`src/rtl/qar_spi_target.sv`:
```
// QAR SPI target: oversamples an external controller's SCK/CS_N/MOSI on clk and
// moves bytes through TX/RX FIFOs behind the standard QAR register bus and IRQ.
module qar_spi_target #(
    parameter int unsigned FIFO_DEPTH = 4,
    parameter logic [7:0]  FILL_BYTE  = 8'hFF
) (
    input  logic        clk,
    input  logic        rst_n,
    input  logic        bus_write,
    input  logic        bus_read,
    input  logic [5:0]  addr_word,
    input  logic [31:0] wdata,
    output logic [31:0] rdata,
    output logic        irq,
    input  logic        spi_sck,
    input  logic        spi_mosi,
    input  logic        spi_cs_n,
    output logic        spi_miso,
    output logic        spi_miso_oe
);
    localparam int unsigned AW    = $clog2(FIFO_DEPTH);
    localparam logic [AW:0] DEPTH = (AW+1)'(FIFO_DEPTH);

    localparam logic [5:0] A_CTRL       = 6'd0;
    localparam logic [5:0] A_STATUS     = 6'd1;
    localparam logic [5:0] A_TXDATA     = 6'd3;
    localparam logic [5:0] A_RXDATA     = 6'd4;
    localparam logic [5:0] A_IRQ_EN     = 6'd6;
    localparam logic [5:0] A_IRQ_STATUS = 6'd7;

    typedef enum logic {IDLE, ACTIVE} state_t;

    state_t      state_q, state_d;
    logic        start, stop;

    logic        sck_s1, sck_s2, sck_d;
    logic        cs_s1, cs_s2, cs_d;
    logic        mosi_s1, mosi_s2;
    logic [1:0]  sync_age;

    logic        enable, cpol, cpha, lsb_first;
    logic [3:0]  irq_en, irq_status;
    logic        fault;

    logic [2:0]  bit_cnt;
    logic [7:0]  tx_shift, rx_shift;

    logic [7:0]  tx_mem [FIFO_DEPTH];
    logic [7:0]  rx_mem [FIFO_DEPTH];
    logic [AW:0] tx_wr, tx_rd, rx_wr, rx_rd;
    logic [AW:0] tx_count, rx_count, tx_count_next, rx_count_next;
    logic        tx_empty, tx_full, rx_empty, rx_full;

    logic        sync_ok, cs_fall, cs_rise, sck_edge, lead_edge, trail_edge;
    logic        shift_edge, sample_edge, load;
    logic        tx_push_req, tx_push, tx_pop, tx_drop, underrun;
    logic        rx_push_req, rx_push, rx_pop, overrun;
    logic        wr_ctrl, wr_irq_en;
    logic [3:0]  w1c, irq_set, irq_clr;
    logic [7:0]  rx_byte_new;
    logic        unused_wdata;

    assign unused_wdata = ^wdata[31:8];

    // The synchronizer resets to "CS high", so a pin already low at reset release
    // would look like a falling edge; edges count only once the pipe holds real samples.
    assign sync_ok    = (sync_age == 2'd3);
    assign cs_fall    = sync_ok && cs_d && !cs_s2;
    assign cs_rise    = sync_ok && !cs_d && cs_s2;
    assign sck_edge   = sync_ok && (sck_s2 != sck_d);
    assign lead_edge  = sck_edge && (sck_s2 != cpol);
    assign trail_edge = sck_edge && (sck_s2 == cpol);

    // NOTE: every signal assigned in this block gets a default first, so no latch is inferred.
    always_comb begin
        state_d = state_q;
        start   = 1'b0;
        stop    = 1'b0;
        case (state_q)
            IDLE: if (cs_fall && enable) begin
                state_d = ACTIVE;
                start   = 1'b1;
            end
            ACTIVE: if (cs_rise || !enable) begin
                state_d = IDLE;
                stop    = 1'b1;
            end
            default: state_d = IDLE;
        endcase
    end

    assign shift_edge  = (state_q == ACTIVE) && !stop && (cpha ? lead_edge : trail_edge);
    assign sample_edge = (state_q == ACTIVE) && !stop && (cpha ? trail_edge : lead_edge);
    assign load        = (start && !cpha) || (shift_edge && (bit_cnt == 3'd0));
    assign rx_byte_new = lsb_first ? {mosi_s2, rx_shift[7:1]} : {rx_shift[6:0], mosi_s2};

    assign tx_count = tx_wr - tx_rd;
    assign rx_count = rx_wr - rx_rd;
    assign tx_empty = (tx_count == '0);
    assign rx_empty = (rx_count == '0);
    assign tx_full  = (tx_count == DEPTH);
    assign rx_full  = (rx_count == DEPTH);

    assign wr_ctrl     = bus_write && (addr_word == A_CTRL);
    assign wr_irq_en   = bus_write && (addr_word == A_IRQ_EN);
    assign w1c         = (bus_write && (addr_word == A_IRQ_STATUS)) ? wdata[3:0] : 4'h0;
    assign tx_push_req = bus_write && (addr_word == A_TXDATA);
    assign rx_pop      = bus_read && (addr_word == A_RXDATA) && !rx_empty;

    assign tx_pop      = load && !tx_empty;
    assign underrun    = load && tx_empty;
    assign tx_push     = tx_push_req && (!tx_full || tx_pop);
    assign tx_drop     = tx_push_req && !tx_push;
    assign rx_push_req = sample_edge && (bit_cnt == 3'd7);
    assign rx_push     = rx_push_req && (!rx_full || rx_pop);
    assign overrun     = rx_push_req && !rx_push;

    assign tx_count_next = tx_count + (AW+1)'(tx_push) - (AW+1)'(tx_pop);
    assign rx_count_next = rx_count + (AW+1)'(rx_push) - (AW+1)'(rx_pop);

    assign irq_set = {stop, underrun || overrun || tx_drop,
                      tx_pop && (tx_count_next == '0), rx_push};
    assign irq_clr = w1c | {2'b00, tx_push_req, rx_pop && (rx_count_next == '0)};

    always_ff @(posedge clk) begin
        if (!rst_n) state_q <= IDLE;
        else        state_q <= state_d;
    end

    // NOTE: FIFO storage is not reset; the pointers alone define which entries are valid.
    always_ff @(posedge clk) begin
        if (tx_push) tx_mem[tx_wr[AW-1:0]] <= wdata[7:0];
        if (rx_push) rx_mem[rx_wr[AW-1:0]] <= rx_byte_new;
    end

    always_ff @(posedge clk) begin
        if (!rst_n) begin
            {sck_s1, sck_s2, sck_d} <= 3'b000;
            {cs_s1, cs_s2, cs_d}    <= 3'b111;
            {mosi_s1, mosi_s2}      <= 2'b00;
            sync_age                <= 2'd0;
            {lsb_first, cpha, cpol, enable} <= 4'h1;
            irq_en     <= 4'h0;
            irq_status <= 4'h0;
            fault      <= 1'b0;
            tx_wr      <= '0;
            tx_rd      <= '0;
            rx_wr      <= '0;
            rx_rd      <= '0;
            bit_cnt    <= 3'd0;
            tx_shift   <= 8'h00;
            rx_shift   <= 8'h00;
        end else begin
            sck_s1  <= spi_sck;
            sck_s2  <= sck_s1;
            sck_d   <= sck_s2;
            cs_s1   <= spi_cs_n;
            cs_s2   <= cs_s1;
            cs_d    <= cs_s2;
            mosi_s1 <= spi_mosi;
            mosi_s2 <= mosi_s1;
            if (!sync_ok) sync_age <= sync_age + 2'd1;

            if (wr_ctrl)   {lsb_first, cpha, cpol, enable} <= wdata[3:0];
            if (wr_irq_en) irq_en <= wdata[3:0];

            // Hardware sets are OR-ed in last so they win over a same-cycle clear.
            irq_status <= (irq_status & ~irq_clr) | irq_set;
            if (underrun || overrun || tx_drop) fault <= 1'b1;
            else if (w1c[2])                    fault <= 1'b0;

            if (tx_push) tx_wr <= tx_wr + 1'b1;
            if (tx_pop)  tx_rd <= tx_rd + 1'b1;
            if (rx_push) rx_wr <= rx_wr + 1'b1;
            if (rx_pop)  rx_rd <= rx_rd + 1'b1;

            if (load)            tx_shift <= tx_empty ? FILL_BYTE : tx_mem[tx_rd[AW-1:0]];
            else if (shift_edge) tx_shift <= lsb_first ? (tx_shift >> 1) : (tx_shift << 1);

            if (start) bit_cnt <= 3'd0;
            if (sample_edge) begin
                rx_shift <= rx_byte_new;
                bit_cnt  <= bit_cnt + 3'd1;
            end
        end
    end

    assign spi_miso_oe = (state_q == ACTIVE);
    assign spi_miso    = (state_q == ACTIVE) && (lsb_first ? tx_shift[0] : tx_shift[7]);
    assign irq         = |(irq_en & irq_status);

    always_comb begin
        rdata = 32'h0;
        if (bus_read) begin
            case (addr_word)
                A_CTRL:       rdata = {28'h0, lsb_first, cpha, cpol, enable};
                A_STATUS:     rdata = {28'h0, fault, state_q == ACTIVE, !rx_empty, !tx_full};
                A_TXDATA:     rdata = {{(31-AW){1'b0}}, tx_count};
                A_RXDATA:     rdata = rx_empty ? 32'h0 : {24'h0, rx_mem[rx_rd[AW-1:0]]};
                A_IRQ_EN:     rdata = {28'h0, irq_en};
                A_IRQ_STATUS: rdata = {28'h0, irq_status};
                default:      rdata = 32'h0;
            endcase
        end
    end
endmodule

```
`config.mk`:
```
export PLATFORM = asap7
export DESIGN_NAME = qar_spi_target
export DESIGN_NICKNAME = d
export VERILOG_FILES = /design/src/rtl/qar_spi_target.sv
export SDC_FILE = /design/constraint.sdc
export NUM_CORES = 1
export LEC_CHECK = 0
export BUFFER_PORTS_ARGS = -buffer_cell BUFx2_ASAP7_75t_R
export CORE_UTILIZATION = 30
export CORNER = TC
export CTS_CLUSTER_SIZE = 30
export DETAILED_ROUTE_END_ITERATION = 10
export PLACE_DENSITY_LB_ADDON = 0.08
export SYNTH_ARGS = -nofsm -noshare
export SYNTH_HDL_FRONTEND = slang
export SYNTH_SLANG_ARGS = --single-unit
```
`constraint.sdc`:
```
# times in ps, capacitances in fF
create_clock -name clk -period 490 [get_ports clk]
set_input_delay 98 -clock clk [delete_from_list [all_inputs] [get_ports clk]]
set_output_delay 98 -clock clk [all_outputs]
set_load 2 [all_outputs]
```
`asap7_excerpts/config.mk`:
```
# Excerpt of asap7/config.mk
# The design's config.mk overrides what is set with ?=.
export DONT_USE_CELLS          = *x1p*_ASAP7* *xp*_ASAP7*
export DONT_USE_CELLS          += SDF* ICG*
export IO_PLACER_H             ?= M4
export IO_PLACER_V             ?= M5
export PLACE_DENSITY ?= 0.60
export MIN_ROUTING_LAYER       ?= M2
export MIN_CLK_ROUTING_LAYER   ?= M4
export MAX_ROUTING_LAYER       ?= M7
```
`asap7_excerpts/tech.lef`:
```
# Excerpt of asap7/lef/asap7_tech_1x_201209.lef
LAYER M1
  TYPE ROUTING ;
  DIRECTION VERTICAL ;
  PITCH 0.036 ;
  WIDTH 0.018 ;
END M1
LAYER M2
  TYPE ROUTING ;
  DIRECTION HORIZONTAL ;
  WIDTH 0.018 ;
  PITCH 0.045 0.036 ;
END M2
LAYER M3
  TYPE ROUTING ;
  DIRECTION VERTICAL ;
  PITCH 0.036 ;
  WIDTH 0.018 ;
END M3
LAYER M4
  TYPE ROUTING ;
  DIRECTION HORIZONTAL ;
  PITCH 0.048 ;
  WIDTH 0.024 ;
END M4
LAYER M5
  TYPE ROUTING ;
  DIRECTION VERTICAL ;
  PITCH 0.048 ;
  WIDTH 0.024 ;
END M5
LAYER M6
  TYPE ROUTING ;
  DIRECTION HORIZONTAL ;
  PITCH 0.064 ;
  WIDTH 0.032 ;
END M6
LAYER M7
  TYPE ROUTING ;
  DIRECTION VERTICAL ;
  PITCH 0.064 ;
  WIDTH 0.032 ;
  TYPE ROUTING ;
  DIRECTION VERTICAL ;
END M7
# Excerpt of asap7/lef/asap7sc7p5t_28_R_1x_220121a.lef
SITE asap7sc7p5t
  CLASS CORE ;
  SIZE 0.054 BY 0.270 ;
END asap7sc7p5t
```
`asap7_excerpts/setRC.tcl`:
```
# Excerpt of asap7/setRC.tcl
# Resistance in kohm and capacitance in fF, per um of wire. Final timing uses extracted values instead.
set_layer_rc -layer M2 -resistance 4.62311E-02 -capacitance 1.84542E-01
set_layer_rc -layer M3 -resistance 3.63251E-02 -capacitance 1.53955E-01
set_layer_rc -layer M4 -resistance 2.03083E-02 -capacitance 1.89434E-01
set_layer_rc -layer M5 -resistance 1.93005E-02 -capacitance 1.71593E-01
set_layer_rc -layer M6 -resistance 1.18619E-02 -capacitance 1.76146E-01
set_layer_rc -layer M7 -resistance 1.25311E-02 -capacitance 1.47030E-01
set_wire_rc -signal -resistance 3.23151E-02 -capacitance 1.73323E-01
set_wire_rc -clock -resistance 5.13971E-02 -capacitance 1.44549E-01
```
`asap7_excerpts/cells.lib`:
```
/* Excerpt of the cell library that the flow read, with its values unchanged. It holds, for a
   selection of cell families, the type with the most instances after synthesis of the first run. It
   also covers part of the worst setup path after synthesis of the first run. Delay tables are given
   for some arcs of that path, cut to the rows and columns near its slews and loads. Of an arc's
   conditions, only those that set its delay on the path are kept. Units and nominal conditions, the
   same in each file, are given once. Everything else is left out. */
/* asap7/lib/NLDM/asap7sc7p5t_INVBUF_RVT_TT_nldm_220122.lib.gz */
library (asap7sc7p5t_INVBUF_RVT_TT_nldm_211120) {
  delay_model : table_lookup;
  capacitive_load_unit (1,ff);
  leakage_power_unit : "1pW";
  time_unit : "1ps";
  voltage_unit : "1V";
  nom_temperature : 25;
  nom_voltage : 0.7;
  operating_conditions (PVT_0P7V_25C) {
    process : 1;
    temperature : 25;
    voltage : 0.7;
  }
  lu_table_template (delay_template_7x7_x1) {
    variable_1 : input_net_transition;
    variable_2 : total_output_net_capacitance;
  }
  cell (BUFx2_ASAP7_75t_R) {
    area : 0.0729;
    leakage_power () {
      value : 136.426;
    }
    pin (Y) {
      direction : output;
      function : "A";
      timing () {
        related_pin : "A";
        timing_sense : positive_unate;
        timing_type : combinational;
        cell_fall (delay_template_7x7_x1) {
          index_1 ("20, 40");
          index_2 ("2.88, 5.76, 11.52");
          values ( \
            "26.8191, 32.0155, 41.7962", \
            "33.4216, 38.7057, 48.4234" \
          );
        }
      }
    }
    pin (A) {
      direction : input;
      capacitance : 0.534279;
    }
  }
  cell (INVx1_ASAP7_75t_R) {
    area : 0.04374;
    leakage_power () {
      value : 51.1588;
    }
    pin (Y) {
      direction : output;
      function : "!A";
    }
    pin (A) {
      direction : input;
      capacitance : 0.619928;
    }
  }
}
/* asap7/lib/NLDM/asap7sc7p5t_OA_RVT_TT_nldm_211120.lib.gz */
library (asap7sc7p5t_OA_RVT_TT_nldm_211120) {
  lu_table_template (delay_template_7x7_x1) {
    variable_1 : input_net_transition;
    variable_2 : total_output_net_capacitance;
  }
  cell (OA21x2_ASAP7_75t_R) {
    area : 0.10206;
    leakage_power () {
      value : 177.822;
    }
    pin (Y) {
      direction : output;
      function : "(A1 * B) + (A2 * B)";
      timing () {
        related_pin : "A1";
        timing_sense : positive_unate;
        timing_type : combinational;
        cell_fall (delay_template_7x7_x1) {
          index_1 ("10, 20");
          index_2 ("1.44, 2.88, 5.76");
          values ( \
            "25.1168, 28.5936, 34.3381", \
            "27.6404, 31.1131, 36.8611" \
          );
        }
      }
    }
    pin (A1) {
      direction : input;
      capacitance : 0.554684;
    }
    pin (A2) {
      direction : input;
      capacitance : 0.584891;
    }
    pin (B) {
      direction : input;
      capacitance : 0.572654;
    }
  }
}
/* asap7/lib/NLDM/asap7sc7p5t_SEQ_RVT_TT_nldm_220123.lib */
library (asap7sc7p5t_SEQ_RVT_TT_nldm_220123) {
  lu_table_template (delay_template_7x7) {
    variable_1 : input_net_transition;
    variable_2 : total_output_net_capacitance;
  }
  cell (DFFHQNx1_ASAP7_75t_R) {
    area : 0.2916;
    leakage_power () {
      value : 229.737;
    }
    pin (QN) {
      direction : output;
      function : "IQN";
      timing () {
        related_pin : "CLK";
        timing_sense : non_unate;
        timing_type : rising_edge;
        cell_fall (delay_template_7x7) {
          index_1 ("5, 10, 20");
          index_2 ("1.44, 2.88, 5.76");
          values ( \
            "50.6291, 58.9449, 71.3712", \
            "52.3665, 60.6831, 73.1098", \
            "55.6394, 63.9543, 76.3841" \
          );
        }
      }
    }
    pin (CLK) {
      direction : input;
      capacitance : 0.474736;
    }
    pin (D) {
      direction : input;
      capacitance : 0.558822;
    }
    ff (IQN,IQNN) {
      clocked_on : "CLK";
      next_state : "!D";
    }
  }
}
/* asap7/lib/NLDM/asap7sc7p5t_SIMPLE_RVT_TT_nldm_211120.lib.gz */
library (asap7sc7p5t_SIMPLE_RVT_TT_nldm_211120) {
  lu_table_template (delay_template_7x7_x1) {
    variable_1 : input_net_transition;
    variable_2 : total_output_net_capacitance;
  }
  cell (AND2x2_ASAP7_75t_R) {
    area : 0.08748;
    pin (Y) {
      direction : output;
      function : "(A * B)";
      timing () {
        related_pin : "B";
        timing_sense : positive_unate;
        timing_type : combinational;
        cell_fall (delay_template_7x7_x1) {
          index_1 ("10, 20, 40");
          index_2 ("1.44, 2.88, 5.76");
          values ( \
            "20.6979, 23.8095, 29.1045", \
            "24.3725, 27.4639, 32.7735", \
            "30.8326, 34.0313, 39.3245" \
          );
        }
      }
    }
    pin (A) {
      direction : input;
      capacitance : 0.483326;
    }
    pin (B) {
      direction : input;
      capacitance : 0.526322;
    }
  }
  cell (FAx1_ASAP7_75t_R) {
    area : 0.20412;
    pin (CON) {
      direction : output;
      function : "(!A * !B) + (!A * !CI) + (!B * !CI)";
      timing () {
        related_pin : "CI";
        timing_sense : negative_unate;
        timing_type : combinational;
        when : "(!A * B)";
        cell_rise (delay_template_7x7_x1) {
          index_1 ("5, 10, 20, 40");
          index_2 ("0.72, 1.44");
          values ( \
            "18.5292, 24.3588", \
            "20.0723, 25.8776", \
            "23.0903, 28.9828", \
            "29.4827, 35.5839" \
          );
        }
      }
    }
    pin (SN) {
      direction : output;
      function : "(A * B * !CI) + (A * !B * CI) + (!A * B * CI) + (!A * !B * !CI)";
    }
    pin (A) {
      direction : input;
      capacitance : 1.82696;
    }
    pin (B) {
      direction : input;
      capacitance : 1.99671;
    }
    pin (CI) {
      direction : input;
      capacitance : 1.49446;
    }
  }
  cell (NAND2x1_ASAP7_75t_R) {
    area : 0.08748;
    leakage_power () {
      value : 91.2355;
    }
    pin (Y) {
      direction : output;
      function : "(!A) + (!B)";
    }
    pin (A) {
      direction : input;
      capacitance : 0.990183;
    }
    pin (B) {
      direction : input;
      capacitance : 0.990331;
    }
  }
  cell (NOR2x1_ASAP7_75t_R) {
    area : 0.08748;
    pin (Y) {
      direction : output;
      function : "(!A * !B)";
      timing () {
        related_pin : "B";
        timing_sense : negative_unate;
        timing_type : combinational;
        cell_fall (delay_template_7x7_x1) {
          index_1 ("20, 40, 80");
          index_2 ("0.72, 1.44");
          values ( \
            "11.6821, 14.8341", \
            "15.2783, 19.5744", \
            "20.1884, 25.9605" \
          );
        }
      }
    }
    pin (A) {
      direction : input;
      capacitance : 1.00136;
    }
    pin (B) {
      direction : input;
      capacitance : 1.01718;
    }
  }
  cell (XOR2x2_ASAP7_75t_R) {
    area : 0.16038;
    pin (Y) {
      direction : output;
      function : "(A * !B) + (!A * B)";
      timing () {
        related_pin : "B";
        timing_sense : negative_unate;
        timing_type : combinational;
        when : "A";
        cell_rise (delay_template_7x7_x1) {
          index_1 ("10, 20");
          index_2 ("1.44, 2.88, 5.76");
          values ( \
            "34.2749, 38.0655, 44.5554", \
            "37.7394, 41.5295, 48.0387" \
          );
        }
      }
    }
    pin (A) {
      direction : input;
      capacitance : 0.920837;
    }
    pin (B) {
      direction : input;
      capacitance : 0.972031;
    }
  }
}
```
Cells and area after synthesis of the first run, for the excerpt's cell types
{ "synth_cells_by_type": {"columns": ["cell", "n", "total_area_um2"], "rows": [
  ["DFFHQNx1", 123, 35.867],
  ["INVx1", 100, 4.374],
  ["NAND2x1", 94, 8.223],
  ["OA21x2", 92, 9.390],
  ["BUFx2", 54, 3.937],
  ["AND2x2", 28, 2.449],
  ["NOR2x1", 13, 1.137],
  ["XOR2x2", 7, 1.123],
  ["FAx1", 1, 0.204],
  ["types not in the excerpt (29)", 258, 32.528],
  ["all cells", 770, 99.231]
]} }

Slew, load and delay along the worst setup path after synthesis of the first run
Ideal clock, no wire load.
{ "synth_launch": {"path_type": "reg-to-output", "launch_clock_arrival_ps": 0.0} }
{ "synth_arcs": {"columns": ["cell", "arc", "edge_in_out", "input_transition_ps", "load_cap_fF", "arc_delay_ps", "t_out_ps"], "rows": [
  ["DFFHQNx1", "CLK to QN", "rise to fall", 0.0, 1.50, 49.2, 49.2],
  ["BUFx2", "A to Y", "fall to fall", 25.3, 6.23, 34.6, 83.8],
  ["AND2x2", "B to Y", "fall to fall", 25.4, 1.49, 26.2, 110.1],
  ["FAx1", "CI to CON", "fall to rise", 10.3, 0.94, 21.9, 132.0],
  ["XNOR2x2", "B to Y", "rise to fall", 44.2, 1.80, 43.7, 175.7],
  ["XOR2x2", "B to Y", "fall to rise", 13.4, 2.54, 38.3, 214.0],
  ["AND2x2", "A to Y", "rise to rise", 17.7, 3.68, 28.0, 242.0],
  ["NOR2x1", "B to Y", "rise to fall", 21.7, 0.55, 11.2, 253.2],
  ["OA21x2", "A1 to Y", "fall to fall", 13.5, 2.00, 27.3, 280.6]
]} }
{ "synth_path_end": {"arrival_ps": 280.6, "t_required_ps": 392.0, "setup_slack_ps": 111.4} }

==> metrics.md, run 1 <==
| Metric | Value |
|---|---|
| Final ANT Viol Nets | `0` |
| Place WS | `between 70 and 80 ps` |
| Vias in the first global route | `between 6000 and 7000` |
| RSZ-0062 raised after global routing | `true` |
| Ys Warns | `1` |
| Cts bufs inserted | `17` |
| Die height | `approximately 20 um` |
| DIE AREA | `a little over 400 um^2` |
| Top FF cell, synth | `DFFHQNx1` |
| Routed WL per cell | `approximately 2.4 um` |
| Post-synth ARST share | `0%` |
| CTS tree | `built` |
| Chip width | `between 20 and 25 um` |
| Sw power | `0.174 mW` |
| Clock skew | `between 6 and 7 ps` |
| Internal power | `0.604 mW` |
| Worst rel slew slack | `between 40 and 50%` |
| CP Capture Type | `output port` |
| Final hold violation count | `0` |
| Final wirelength | `between 2 and 2.5 mm` |
| CTS max path bufs | `2` |
| Share of cells above drive strength 1 | `approximately two fifths` |
| Max-slew violations | `0` |
| Min Tclk post-route | `between 400 and 500 ps` |
| RePlAce Congestion | `roughly 0.55` |
| Period utilisation layout | `between 90% and 100%` |
| Hold path cells | `2` |
| Clock Power Share | `54.5%` |
| PnR worst setup slack | `~17 ps` |
| Status | `complete, no violations` |
| CTS Hold Bufs | `0` |
| First-pass GRT wire length | `~3.4 mm` |
| Antenna cells | `0` |
| Critical path arrival | `about 370 ps` |
| Most frequent cell after synthesis | `DFFHQNx1` |
| F_max | `roughly 2100 MHz` |
| Pre-antenna DRT Iters | `4` |
| Initial core utilization | `around 30%` |
| Crit-path max FO | `4` |
| Max_cap viols | `0` |
| Register area share after synthesis | `between 30% and 40%` |
| Worst-path clk slew | `between 15 and 20 ps` |
| Core area | `about 330 um^2` |
| Routed wl M3 | `about 1.1 mm` |
| Drt drc | `0` |
| H-tree depth | `4` |
| Number of DRC markers after the initial detailed-route iteration | `between 90 and 100` |
| Avg Vias per Cell | `slightly above 7` |
| P per Cell Area | `7150 mW/mm^2` |
| Post-synth top cells | `123 x DFFHQNx1, 100 x INVx1, 94 x NAND2x1` |
| Worst reg2reg path startpoint | `enable` |
| Hpwl dp | `1.57 mm` |
| Area growth from synthesis to layout | `9.82%` |
| Yosys cell types | `38` |
| Worst hold path type | `in2reg` |
| Worst skew pair latency | `86 ps` |
| Clk sink count | `123` |
| Hold Path Sink | `mosi_s1` |
| Area leader, netlist | `DFFHQNx1` |
| FF-to-FF path depth | `6` |
| Yosys top cell area share | `a little over a third` |
| Final-layout fill cell count | `1544` |
| Net Sw Frac | `about 22%` |
| Reg2Reg Setup Slack | `between 70 and 80 ps` |
| Worst vdd rail ir drop | `roughly 2400 uV` |
| Vias | `6753` |
| M4 wire len | `between 100 and 150 um` |
| Hold Startpoint | `spi_mosi` |
| IO Port Bufs | `31` |
| Syn Inst Count | `between 700 and 800` |
| Yosys reg bits | `between 100 and 150` |
| Flop pwr share | `about 40%` |
| Final std cells w/o fill | `~930` |
| Nets@finish | `832` |
| Final setup violation count | `0` |
| Rows | `67` |
| Worst Path Required | `approximately 400 ps` |
| GRT Residual Overflow | `0` |
| I/O pins | `80` |
| Total power | `0.779 mW` |
| Worst setup SP type | `flip-flop` |
| Kind of critical path | `reg2out` |
| Largest net degree at the start of global routing | `44` |
| Mean Syn Cell Area | `0.129 um^2` |
| Synth top area cells | `DFFHQNx1 36%, OA21x2 9.5%, NAND2x1 8.3%` |
| Comb pwr share | `5.4%` |
| Post-Syn Area | `99.2 um^2` |
| Leakage | `between 100 and 150 nW` |
| CTS root buf | `BUFx4` |
| R2r endpoint | `tx_mem[2][0]` |
| Worst Max-Slew Pin Slew | `approximately 170 ps` |
| Placed insts | `900` |
| Total global-route track usage | `a little under 7%` |
| Wire length on M2 | `approximately 960 um` |
## critical path: stages, from the launching register on
cell and delay [ps]:
DFFHQNx1 56, INVx1 13, AND2x2 24, FAx1 23, XNOR2x2 44, XOR2x2 42, AND2x4 26, NOR2x1 12
OA21x2 25, BUFx2 21
## through the flow
step / util, % / area, um^2 / TNS (ps) / hold slack, ps
detailed placement: 31.0 / 102 / 0 / 46.4
finish: 33.2 / 109 / 0 / 30.7
global route: 33.2 / 109 / -1.51 / 24.2
global placement: 31.0 / 102 / 0 / 46.0
floorplan: - / 100 / 0 / 45.7
CTS: 33.2 / 109 / 0 / 26.6
## state kept, by name, indices dropped and copies added (netlist names), 4 cells and up, named ones only
| register | flops |
|---|---|
| rx_mem | 32 |
| tx_mem | 32 |
| rx_shift | 8 |
| tx_shift | 8 |
| irq_en | 4 |
| irq_status | 4 |
## power by group through the flow
stage                     sequential [mW]  clock (mW)  combinational [mW]
after floorplan                     0.322           0              0.0380
after global placement              0.322           0              0.0415
after detailed placement            0.322           0              0.0418
after CTS                           0.313       0.429              0.0420
after global routing                0.312       0.439              0.0442
final                               0.313       0.424              0.0420
## layout make-up
cell class / count / area [um^2] / area share (%)
tie cells: 24 / 1.05 / 0.963
clock buffers: 23 / 5.99 / 5.50
flip-flops and latches: 123 / 35.9 / 32.9
well taps: 134 / 3.91 / 3.59
inverters: 100 / 4.37 / 4.01
clock inverters: 9 / 0.933 / 0.856
repair buffers: 44 / 3.40 / 3.12
multi-input cells: 476 / 53.4 / 49.0
## per-layer routing
layer	share of wire [%]	track usage [%]
M7	0	0
M6	0.090	0
M5	2.1	1.57
M4	6.5	2.02
M3	48	13.5
M2	43	15.8
## logic make-up (layout without fill, tap and decap cells)
family	count (synthesis)	in the layout	share of synthesized area, %
AOI/OAI and AO/OA	246	246	31.3
and+or+nand+nor	215	215	20.1
buffers and inverters	170	176	10.0
DFF	123	123	36.1
xor gates and xnor gates	14	14	2.26
adders and majority gates	1	1	0.206
other	1	24	0.0441
## cell usage in the layout, fill, tap and decap left out, drive strengths merged, types with 2 or more instances in the layout
cell type,n
AND2,28
AND3,14
AND4,12
AND5,2
AO21,29
AO211,33
AO22,2
AO221,3
AO222,2
AO32,10
AOI21,13
BUF,67
DFFHQN,123
INV,109
NAND2,94
NOR2,15
NOR3,4
OA21,92
OA211,49
OA222,3
OA31,2
OAI21,6
OR2,4
OR3,21
OR4,15
OR5,5
TIELO,24
XNOR2,7
XOR2,7
## worst max path at each step
stage	start	to	slack, ps
final	tx_rd[0]	rdata[0]	17
after global routing	tx_rd[0]	rdata[0]	-2
after CTS	tx_rd[0]	rdata[0]	5
after detailed placement	addr_word[5]	tx_wr[1]	78
after global placement	addr_word[5]	tx_wr[1]	80
after floorplan	tx_wr[0]	rdata[0]	111
## repair_timing
action	4_1_cts	5_1_grt
setup endpoints to repair	2	2
gates resized for setup	0	2
gates cloned	0	0
setup buffers	1	0
Power figures use the tool's default switching activity.
==> run 2, diff against run 1 <==
--- a/config.mk
+++ b/config.mk
@@ -6,6 +6,7 @@
 export NUM_CORES = 1
 export LEC_CHECK = 0
 export BUFFER_PORTS_ARGS = -buffer_cell BUFx2_ASAP7_75t_R
+export CORE_MARGIN = 0.5
 export CORE_UTILIZATION = 30
 export CORNER = TC
 export CTS_CLUSTER_SIZE = 30
==> run 2 against run 1 <==
Clock power is 23% lower. Via count is 1.9% lower. Critical path depth fell by 2. Highest routed layer is now M5. Maximum frequency grew 0.12%. Global-route usage increased by 0.68 points.
==> metrics.md, run 2 (same netlist as run 1, synthesis figures left out) <==
| Metric | Value |
|---|---|
| RSZ-0062 raised after global routing | `false` |
| Placed insts | `900 (unchanged)` |
| Drt drc | `0 (unchanged)` |
| Rows | `67 (unchanged)` |
| CTS root buf | `BUFx4` |
| Footprint of the multi-input gates | `53.4 um^2 (unchanged)` |
| Final-layout fill cell count | `1528 (-1.0%)` |
| Reg2Reg Setup Slack | `82 ps (+2 ps)` |
| Total global-route track usage | `7.43% (+0.68 points)` |
| CTS Hold Bufs | `0 (unchanged)` |
| Family with the most delay on the worst path | `XOR/XNOR gates` |
| Final hold violation count | `0 (unchanged)` |
| Clk sink count | `123 (unchanged)` |
| GRT Residual Overflow | `0 (unchanged)` |
| Worst skew pair latency | `85 ps (about the same)` |
| Final ANT Viol Nets | `0 (unchanged)` |
| Worst setup SP type | `flip-flop` |
| Vias in the first global route | `6268 (+0.19%)` |
| Worst vdd rail ir drop | `1940 uV (-18%)` |
| DIE AREA | `368 um^2 (-9.7%)` |
| Critical path arrival | `374 ps (about the same)` |
| First-pass GRT wire length | `3.36 mm (-1.6%)` |
| IO Port Bufs | `31 (unchanged)` |
| Worst rel slew slack | `50.0% (+2.0 points)` |
| Crit-path max FO | `8 (+4)` |
| Crit-path cells | `FAx1, XNOR2x2, XOR2x2, AND2x4, NOR2x1, OA21x2, BUFx2` |
| F_max | `2120 MHz (+0.12%)` |
| Final setup violation count | `0 (unchanged)` |
| Worst-path clk slew | `15 ps (-2 ps)` |
| Sequential Area | `35.9 um^2 (unchanged)` |
| Clock skew | `6.37 ps (-0.410 ps)` |
| Pre-antenna DRT Iters | `4 (unchanged)` |
| Leakage | `105 nW (-2.7%)` |
| H-tree depth | `4 (unchanged)` |
| RePlAce Congestion | `0.552 (+1.2%)` |
| Share of cells above drive strength 1 | `38.3% (-0.15 points)` |
| Antenna cells | `0 (unchanged)` |
| I/O pins | `80 (unchanged)` |
| Commonest non-fill, non-tap cells in the layout | `122 x DFFHQNx1, 100 x INVx1, 94 x NAND2x1` |
| CTS tree | `built` |
| Hpwl dp | `1.56 mm (-0.54%)` |
| Hold path cells | `2 (unchanged)` |
| CP Capture Type | `output port` |
| Hold Startpoint | `spi_sck` |
| Worst Max-Slew Pin Slew | `160 ps (-6.29 ps)` |
| Kind of critical path | `reg2out` |
| Largest net degree at the start of global routing | `44 (unchanged)` |
| Max-slew violations | `0 (unchanged)` |
| Worst hold path type | `in2reg` |
| CP max stage cell | `DFFHQNx1` |
| Final std cells w/o fill | `931 (-0.21%)` |
| Die height | `19.2 um (-5.0%)` |
| Area growth from synthesis to layout | `8.05%` |
| Routed WL per cell | `2.37 um (-1.0%)` |
| R2r endpoint | `tx_mem[2][2]` |
| CTS max path bufs | `2 (unchanged)` |
| Avg Vias per Cell | `7.11 (-1.7%)` |
| Worst Path Required | `392 ps (about the same)` |
| Vias | `6624 (-1.9%)` |
| Final wirelength | `2.21 mm (-1.2%)` |
| P per Cell Area | `6350 mW/mm^2 (-11%)` |
| Commonest non-fill, non-tap cell in the layout | `DFFHQNx1` |
| Initial core utilization | `30.2% (unchanged)` |
| FF-to-FF path depth | `6 (unchanged)` |
| Status | `complete, no violations` |
| Sum Neg Setup Slack | `0 ps (unchanged)` |
| Hold Path Sink | `sck_s1` |
| Nets@finish | `832 (unchanged)` |
| Max_cap viols | `0 (unchanged)` |
| Number of DRC markers after the initial detailed-route iteration | `109 (+15%)` |
| Core area | `328 um^2 (unchanged)` |
| WP buf/inv | `1 (-1)` |
| Min Tclk post-route | `472 ps (-0.548 ps)` |
| Max incr delay on CP | `80 ps (+23 ps)` |
| Worst reg2reg path startpoint | `enable` |
| Cts bufs inserted | `17 (unchanged)` |
| Chip width | `19.2 um (-5.0%)` |
| Period utilisation layout | `96.3% (-0.11 points)` |
run 2: how the worst max path moves through the flow:
stage | start | to | slack, ps | cells after the start
global placement | addr_word[5] | tx_wr[1] | 78 | 7
finish | tx_wr[1] | rdata[0] | 18 | 7
global route | rx_wr[0] | rdata[6] | 3 | 5
CTS | tx_wr[1] | rdata[0] | 9 | 7
floorplan | tx_wr[0] | rdata[0] | 111 | 8
detailed placement | addr_word[5] | tx_wr[1] | 76 | 7
run 2: power breakdown:
part	leakage, nW	internal (mW)	switching [mW]
Sequential	27.1	0.308	0.00510
Combinational	70.9	0.0212	0.0209
Clock	7.35	0.201	0.124
Total	105	0.531	0.150
run 2: final cells by class:
cell class	count	area share, %
multi-input combinational	476	49.8
sequential	123	33.5
clock buffer	26	4.50
inverter	100	4.08
tap	134	3.64
timing repair buffer	44	3.22
tie	24	0.979
clock inverter	4	0.272
run 2: what timing repair did:
action	CTS	global route
hold endpoints to repair	0	0
gates resized for setup	0	2
setup buffers	1	0
setup endpoints to repair	1	3
run 2: through the flow:
step / cell area, um^2 / setup slack, ps / power, mW / hold slack (ps) / util (%)
floorplan: 100 / 111 / 0.360 / 45.7 / -
global placement: 102 / 78.1 / 0.364 / 46.3 / 31.1
detailed placement: 102 / 76.2 / 0.364 / 47.1 / 31.1
CTS: 107 / 9.01 / 0.686 / 29.0 / 32.6
global route: 107 / 2.85 / 0.698 / 25.8 / 32.7
finish: 107 / 18.0 / 0.681 / 32.4 / 32.7
run 2: per-layer routing:
metal,vias up,GRT usage (%),wire [um]
M1,2644,-,-
M2,3696,17.1,960
M3,242,15.5,1100
M4,42,1.89,103
M5,0,1.48,38
M6,0,0,0
M7,-,0,0
run 2: worst register-to-register path, delay by kind of cell, from the launching register on:
kind | cells | stage delay [ps]
flip-flops | 1 | 70
AND/OR/NAND/NOR | 3 | 185
AO/OA/AOI/OAI | 3 | 146
==> run 3, diff against run 2 <==
--- a/config.mk
+++ b/config.mk
@@ -5,6 +5,7 @@
 export SDC_FILE = /design/constraint.sdc
 export NUM_CORES = 1
 export LEC_CHECK = 0
+export ABC_AREA = 1
 export BUFFER_PORTS_ARGS = -buffer_cell BUFx2_ASAP7_75t_R
 export CORE_MARGIN = 0.5
 export CORE_UTILIZATION = 30
==> run 3 against run 2 <==
Clock skew shrank 0.50 ps. Critical path depth unchanged. Sequential power shrank 2%. First-iteration DRC count decreased by 4.6%. Clock-buffer cell count is 4 lower.
==> metrics.md, run 3 <==
| Metric | Value |
|---|---|
| Clock Power Share | `51.6% (+3.8 points)` |
| IO Port Bufs | `31 (unchanged)` |
| Core area | `371 um^2 (+13%)` |
| CTS tree | `built` |
| Initial core utilization | `30.5% (+0.31 points)` |
| Crit-path max FO | `6 (-2)` |
| Worst setup SP type | `flip-flop` |
| Syn Inst Count | `908 (+18%)` |
| Area leader, netlist | `DFFHQNx1` |
| Die height | `20.4 um (+6.4%)` |
| Final setup violation count | `0 (unchanged)` |
| Min Tclk post-route | `472 ps (+0.286 ps)` |
| Placed insts | `1039 (+15%)` |
| Max_cap viols | `0 (unchanged)` |
| Top FF cell, synth | `DFFHQNx1` |
| Worst skew pair latency | `86 ps (about the same)` |
| CP Capture Type | `output port` |
| R2r endpoint | `tx_rd[1]` |
| Total global-route track usage | `7.28% (-0.16 points)` |
| Final hold violation count | `0 (unchanged)` |
| First-pass GRT wire length | `3.65 mm (+8.7%)` |
| Commonest non-fill, non-tap cell in the layout | `INVx1` |
| Most frequent cell after synthesis | `INVx1` |
| Yosys cell types | `40 (+5.3%)` |
| CTS root buf | `BUFx4` |
| Cts bufs inserted | `17 (unchanged)` |
| Area growth from synthesis to layout | `7.39%` |
| Largest net degree at the start of global routing | `36 (-18%)` |
| Kind of critical path | `reg2out` |
| Synth top area cells | `DFFHQNx1 32%, NAND3x1 9.5%, OAI21x1 8.5%` |
| H-tree depth | `4 (unchanged)` |
| Critical path arrival | `374 ps (about the same)` |
| Ys Warns | `1 (unchanged)` |
| Period utilisation layout | `96.4% (about the same)` |
| Internal power | `0.544 mW (+2.5%)` |
| Routed WL per cell | `2.21 um (-6.7%)` |
| Worst rel slew slack | `49.0% (-0.96 points)` |
| Worst reg2reg path startpoint | `spi_miso_oe` |
| RSZ-0062 raised after global routing | `false` |
| Hold path cells | `2 (unchanged)` |
| Max-slew violations | `0 (unchanged)` |
| Drt drc | `0 (unchanged)` |
| Yosys reg bits | `123 (unchanged)` |
| I/O pins | `80 (unchanged)` |
| Vias in the first global route | `6492 (+3.6%)` |
| Post-synth ARST share | `0% (unchanged)` |
| Clk sink count | `123 (unchanged)` |
| Status | `complete, no violations` |
| GRT Residual Overflow | `0 (unchanged)` |
| F_max | `2120 MHz (about the same)` |
| Register area share after synthesis | `31.7% (-4.5 points)` |
| PnR worst setup slack | `17.7 ps (-0.286 ps)` |
| Share of cells above drive strength 1 | `25.7% (-13 points)` |
| Post-Syn Area | `113 um^2 (+14%)` |
| Sum Neg Setup Slack | `0 ps (unchanged)` |
| FF-to-FF path depth | `9 (+3)` |
| Leakage | `116 nW (+11%)` |
| Reg2Reg Setup Slack | `104 ps (+22 ps)` |
| Place WS | `79.0 ps (+2.82 ps)` |
| Worst vdd rail ir drop | `2020 uV (+4.4%)` |
| Hold Startpoint | `spi_sck` |
| Comb pwr share | `5.3% (-0.9 points)` |
| Yosys top cell area share | `31.7% (-4.5 points)` |
| Net Sw Frac | `23.6% (+1.5 points)` |
| Final wirelength | `2.39 mm (+8.1%)` |
| Final ANT Viol Nets | `0 (unchanged)` |
| Pre-antenna DRT Iters | `4 (unchanged)` |
| Worst setup path start | `rx_rd[0]` |
| RePlAce Congestion | `0.536 (-2.9%)` |
| Post-synth top cells | `130 x INVx1, 123 x DFFHQNx1, 109 x NAND2x1` |
| P per Cell Area | `5860 mW/mm^2 (-7.9%)` |
| Mean Syn Cell Area | `0.125 um^2 (-3.3%)` |
| Flop pwr share | `43.1% (-2.9 points)` |
| Avg Vias per Cell | `6.56 (-7.8%)` |
| Worst Path Required | `392 ps (about the same)` |
| Chip width | `20.4 um (+6.4%)` |
| CTS max path bufs | `2 (unchanged)` |
| Worst hold path type | `in2reg` |
| DIE AREA | `417 um^2 (+13%)` |
| Sw power | `0.168 mW (+12%)` |
| Hold Path Sink | `sck_s1` |
| Hpwl dp | `1.70 mm (+8.7%)` |
| Rows | `71 (+6.0%)` |
| Nets@finish | `970 (+17%)` |
| Worst-path clk slew | `17 ps (+2 ps)` |
| Worst Max-Slew Pin Slew | `163 ps (+3.06 ps)` |
| Final std cells w/o fill | `1079 (+16%)` |
| Clock skew | `5.87 ps (-0.505 ps)` |
| Commonest non-fill, non-tap cells in the layout | `129 x INVx1, 119 x DFFHQNx1, 109 x NAND2x1` |
| Number of DRC markers after the initial detailed-route iteration | `104 (-4.6%)` |
| Antenna cells | `0 (unchanged)` |
| Vias | `7075 (+6.8%)` |
==> run 3: cell types whose count changed in the layout (fill, tap and decap cells not counted), moves of 12 or more <==
cell,before,now
OAI21x1,6,82
NAND3x1,1,67
OA211x2,49,9
OA21x2,92,57
AO211x2,33,0
INVx1,100,129
NAND2x2,0,28
NOR2x1,13,38
AO21x1,29,53
AOI21x1,13,36
NAND2x1,94,109
OR4x1,15,1
AND2x2,27,15
==> run 3: repair_timing <==
| item | in CTS | in global routing |
|---|---|---|
| hold buffers | 0 | 0 |
| pin swaps | 0 | 0 |
| setup buffers | 4 | 4 |
| resized for setup | 4 | 1 |
| endpoints found under the setup margin | 6 | 6 |
==> run 3: area by class of cell <==
class / count / area, um^2
fillers: 1835 / 249
multi-input cells: 561 / 63.4
flip-flops and latches: 123 / 35.9
inverters: 141 / 6.46
clock buffers: 22 / 5.00
repair buffers: 56 / 4.74
well taps: 142 / 4.14
tie cells: 24 / 1.05
clock inverters: 10 / 0.860
==> run 3: kinds of logic after synthesis <==
family / share of synthesized area (%)
AO/OA/AOI/OAI: 24.3
XOR/XNOR: 2.42
adder cells (fa/ha/maj): 0.296
buffers and inverters: 12.3
flip-flops: 31.7
other: 0.0386
AND/OR/NAND/NOR: 29.0
==> run 3: through the flow <==
step                      hold WS, ps  power, mW  util (%)  instance area (um^2)
after global placement           46.6      0.355      31.0                   115
after CTS                        26.8      0.719      32.7                   121
after detailed placement         46.4      0.355      31.0                   115
after global routing             23.4      0.732      32.8                   122
after floorplan                  45.7      0.351         -                   114
final                            31.5      0.712      32.8                   122
==> run 3: worst max path at each step <==
stage | to | cells past startpoint | slack, ps
6_report | rdata[4] | 7 | 18
5_1_grt | rdata[0] | 10 | 3
4_1_cts | rdata[4] | 7 | 2
3_5_place_dp | rdata[4] | 8 | 79
3_3_place_gp | rdata[1] | 9 | 81
2_1_floorplan | rdata[0] | 10 | 129
==> run 3: power by group through the flow <==
stage,sequential [mW],clock (mW),combinational [mW]
2_1_floorplan,0.316,0,0.0351
3_3_place_gp,0.316,0,0.0383
3_5_place_dp,0.316,0,0.0383
4_1_cts,0.307,0.374,0.0384
5_1_grt,0.306,0.385,0.0402
6_report,0.307,0.367,0.0378
==> run 3: critical path: stages (launching register included) <==
cell and delay, ps:
DFFHQNx2 75, NOR2x2 19, MAJx2 28, XNOR2x2 41, NAND2x1 25, AND3x1 46, OA21x2 29, BUFx2 21
==> run 3: per-layer routing <==
| layer | track usage (%) | up-vias | routed length (um) | part of all wire (%) |
|---|---|---|---|---|
| M2 | 18.1 | 3950 | 1120 | 47 |
| M6 | 0 | 0 | 0 | 0 |
| M5 | 1.47 | 0 | 36 | 1.5 |
| M4 | 1.91 | 41 | 90 | 3.8 |
| M7 | 0 | - | 0 | 0 |
| M3 | 13.9 | 187 | 1140 | 48 |
| M1 | - | 2897 | - | - |
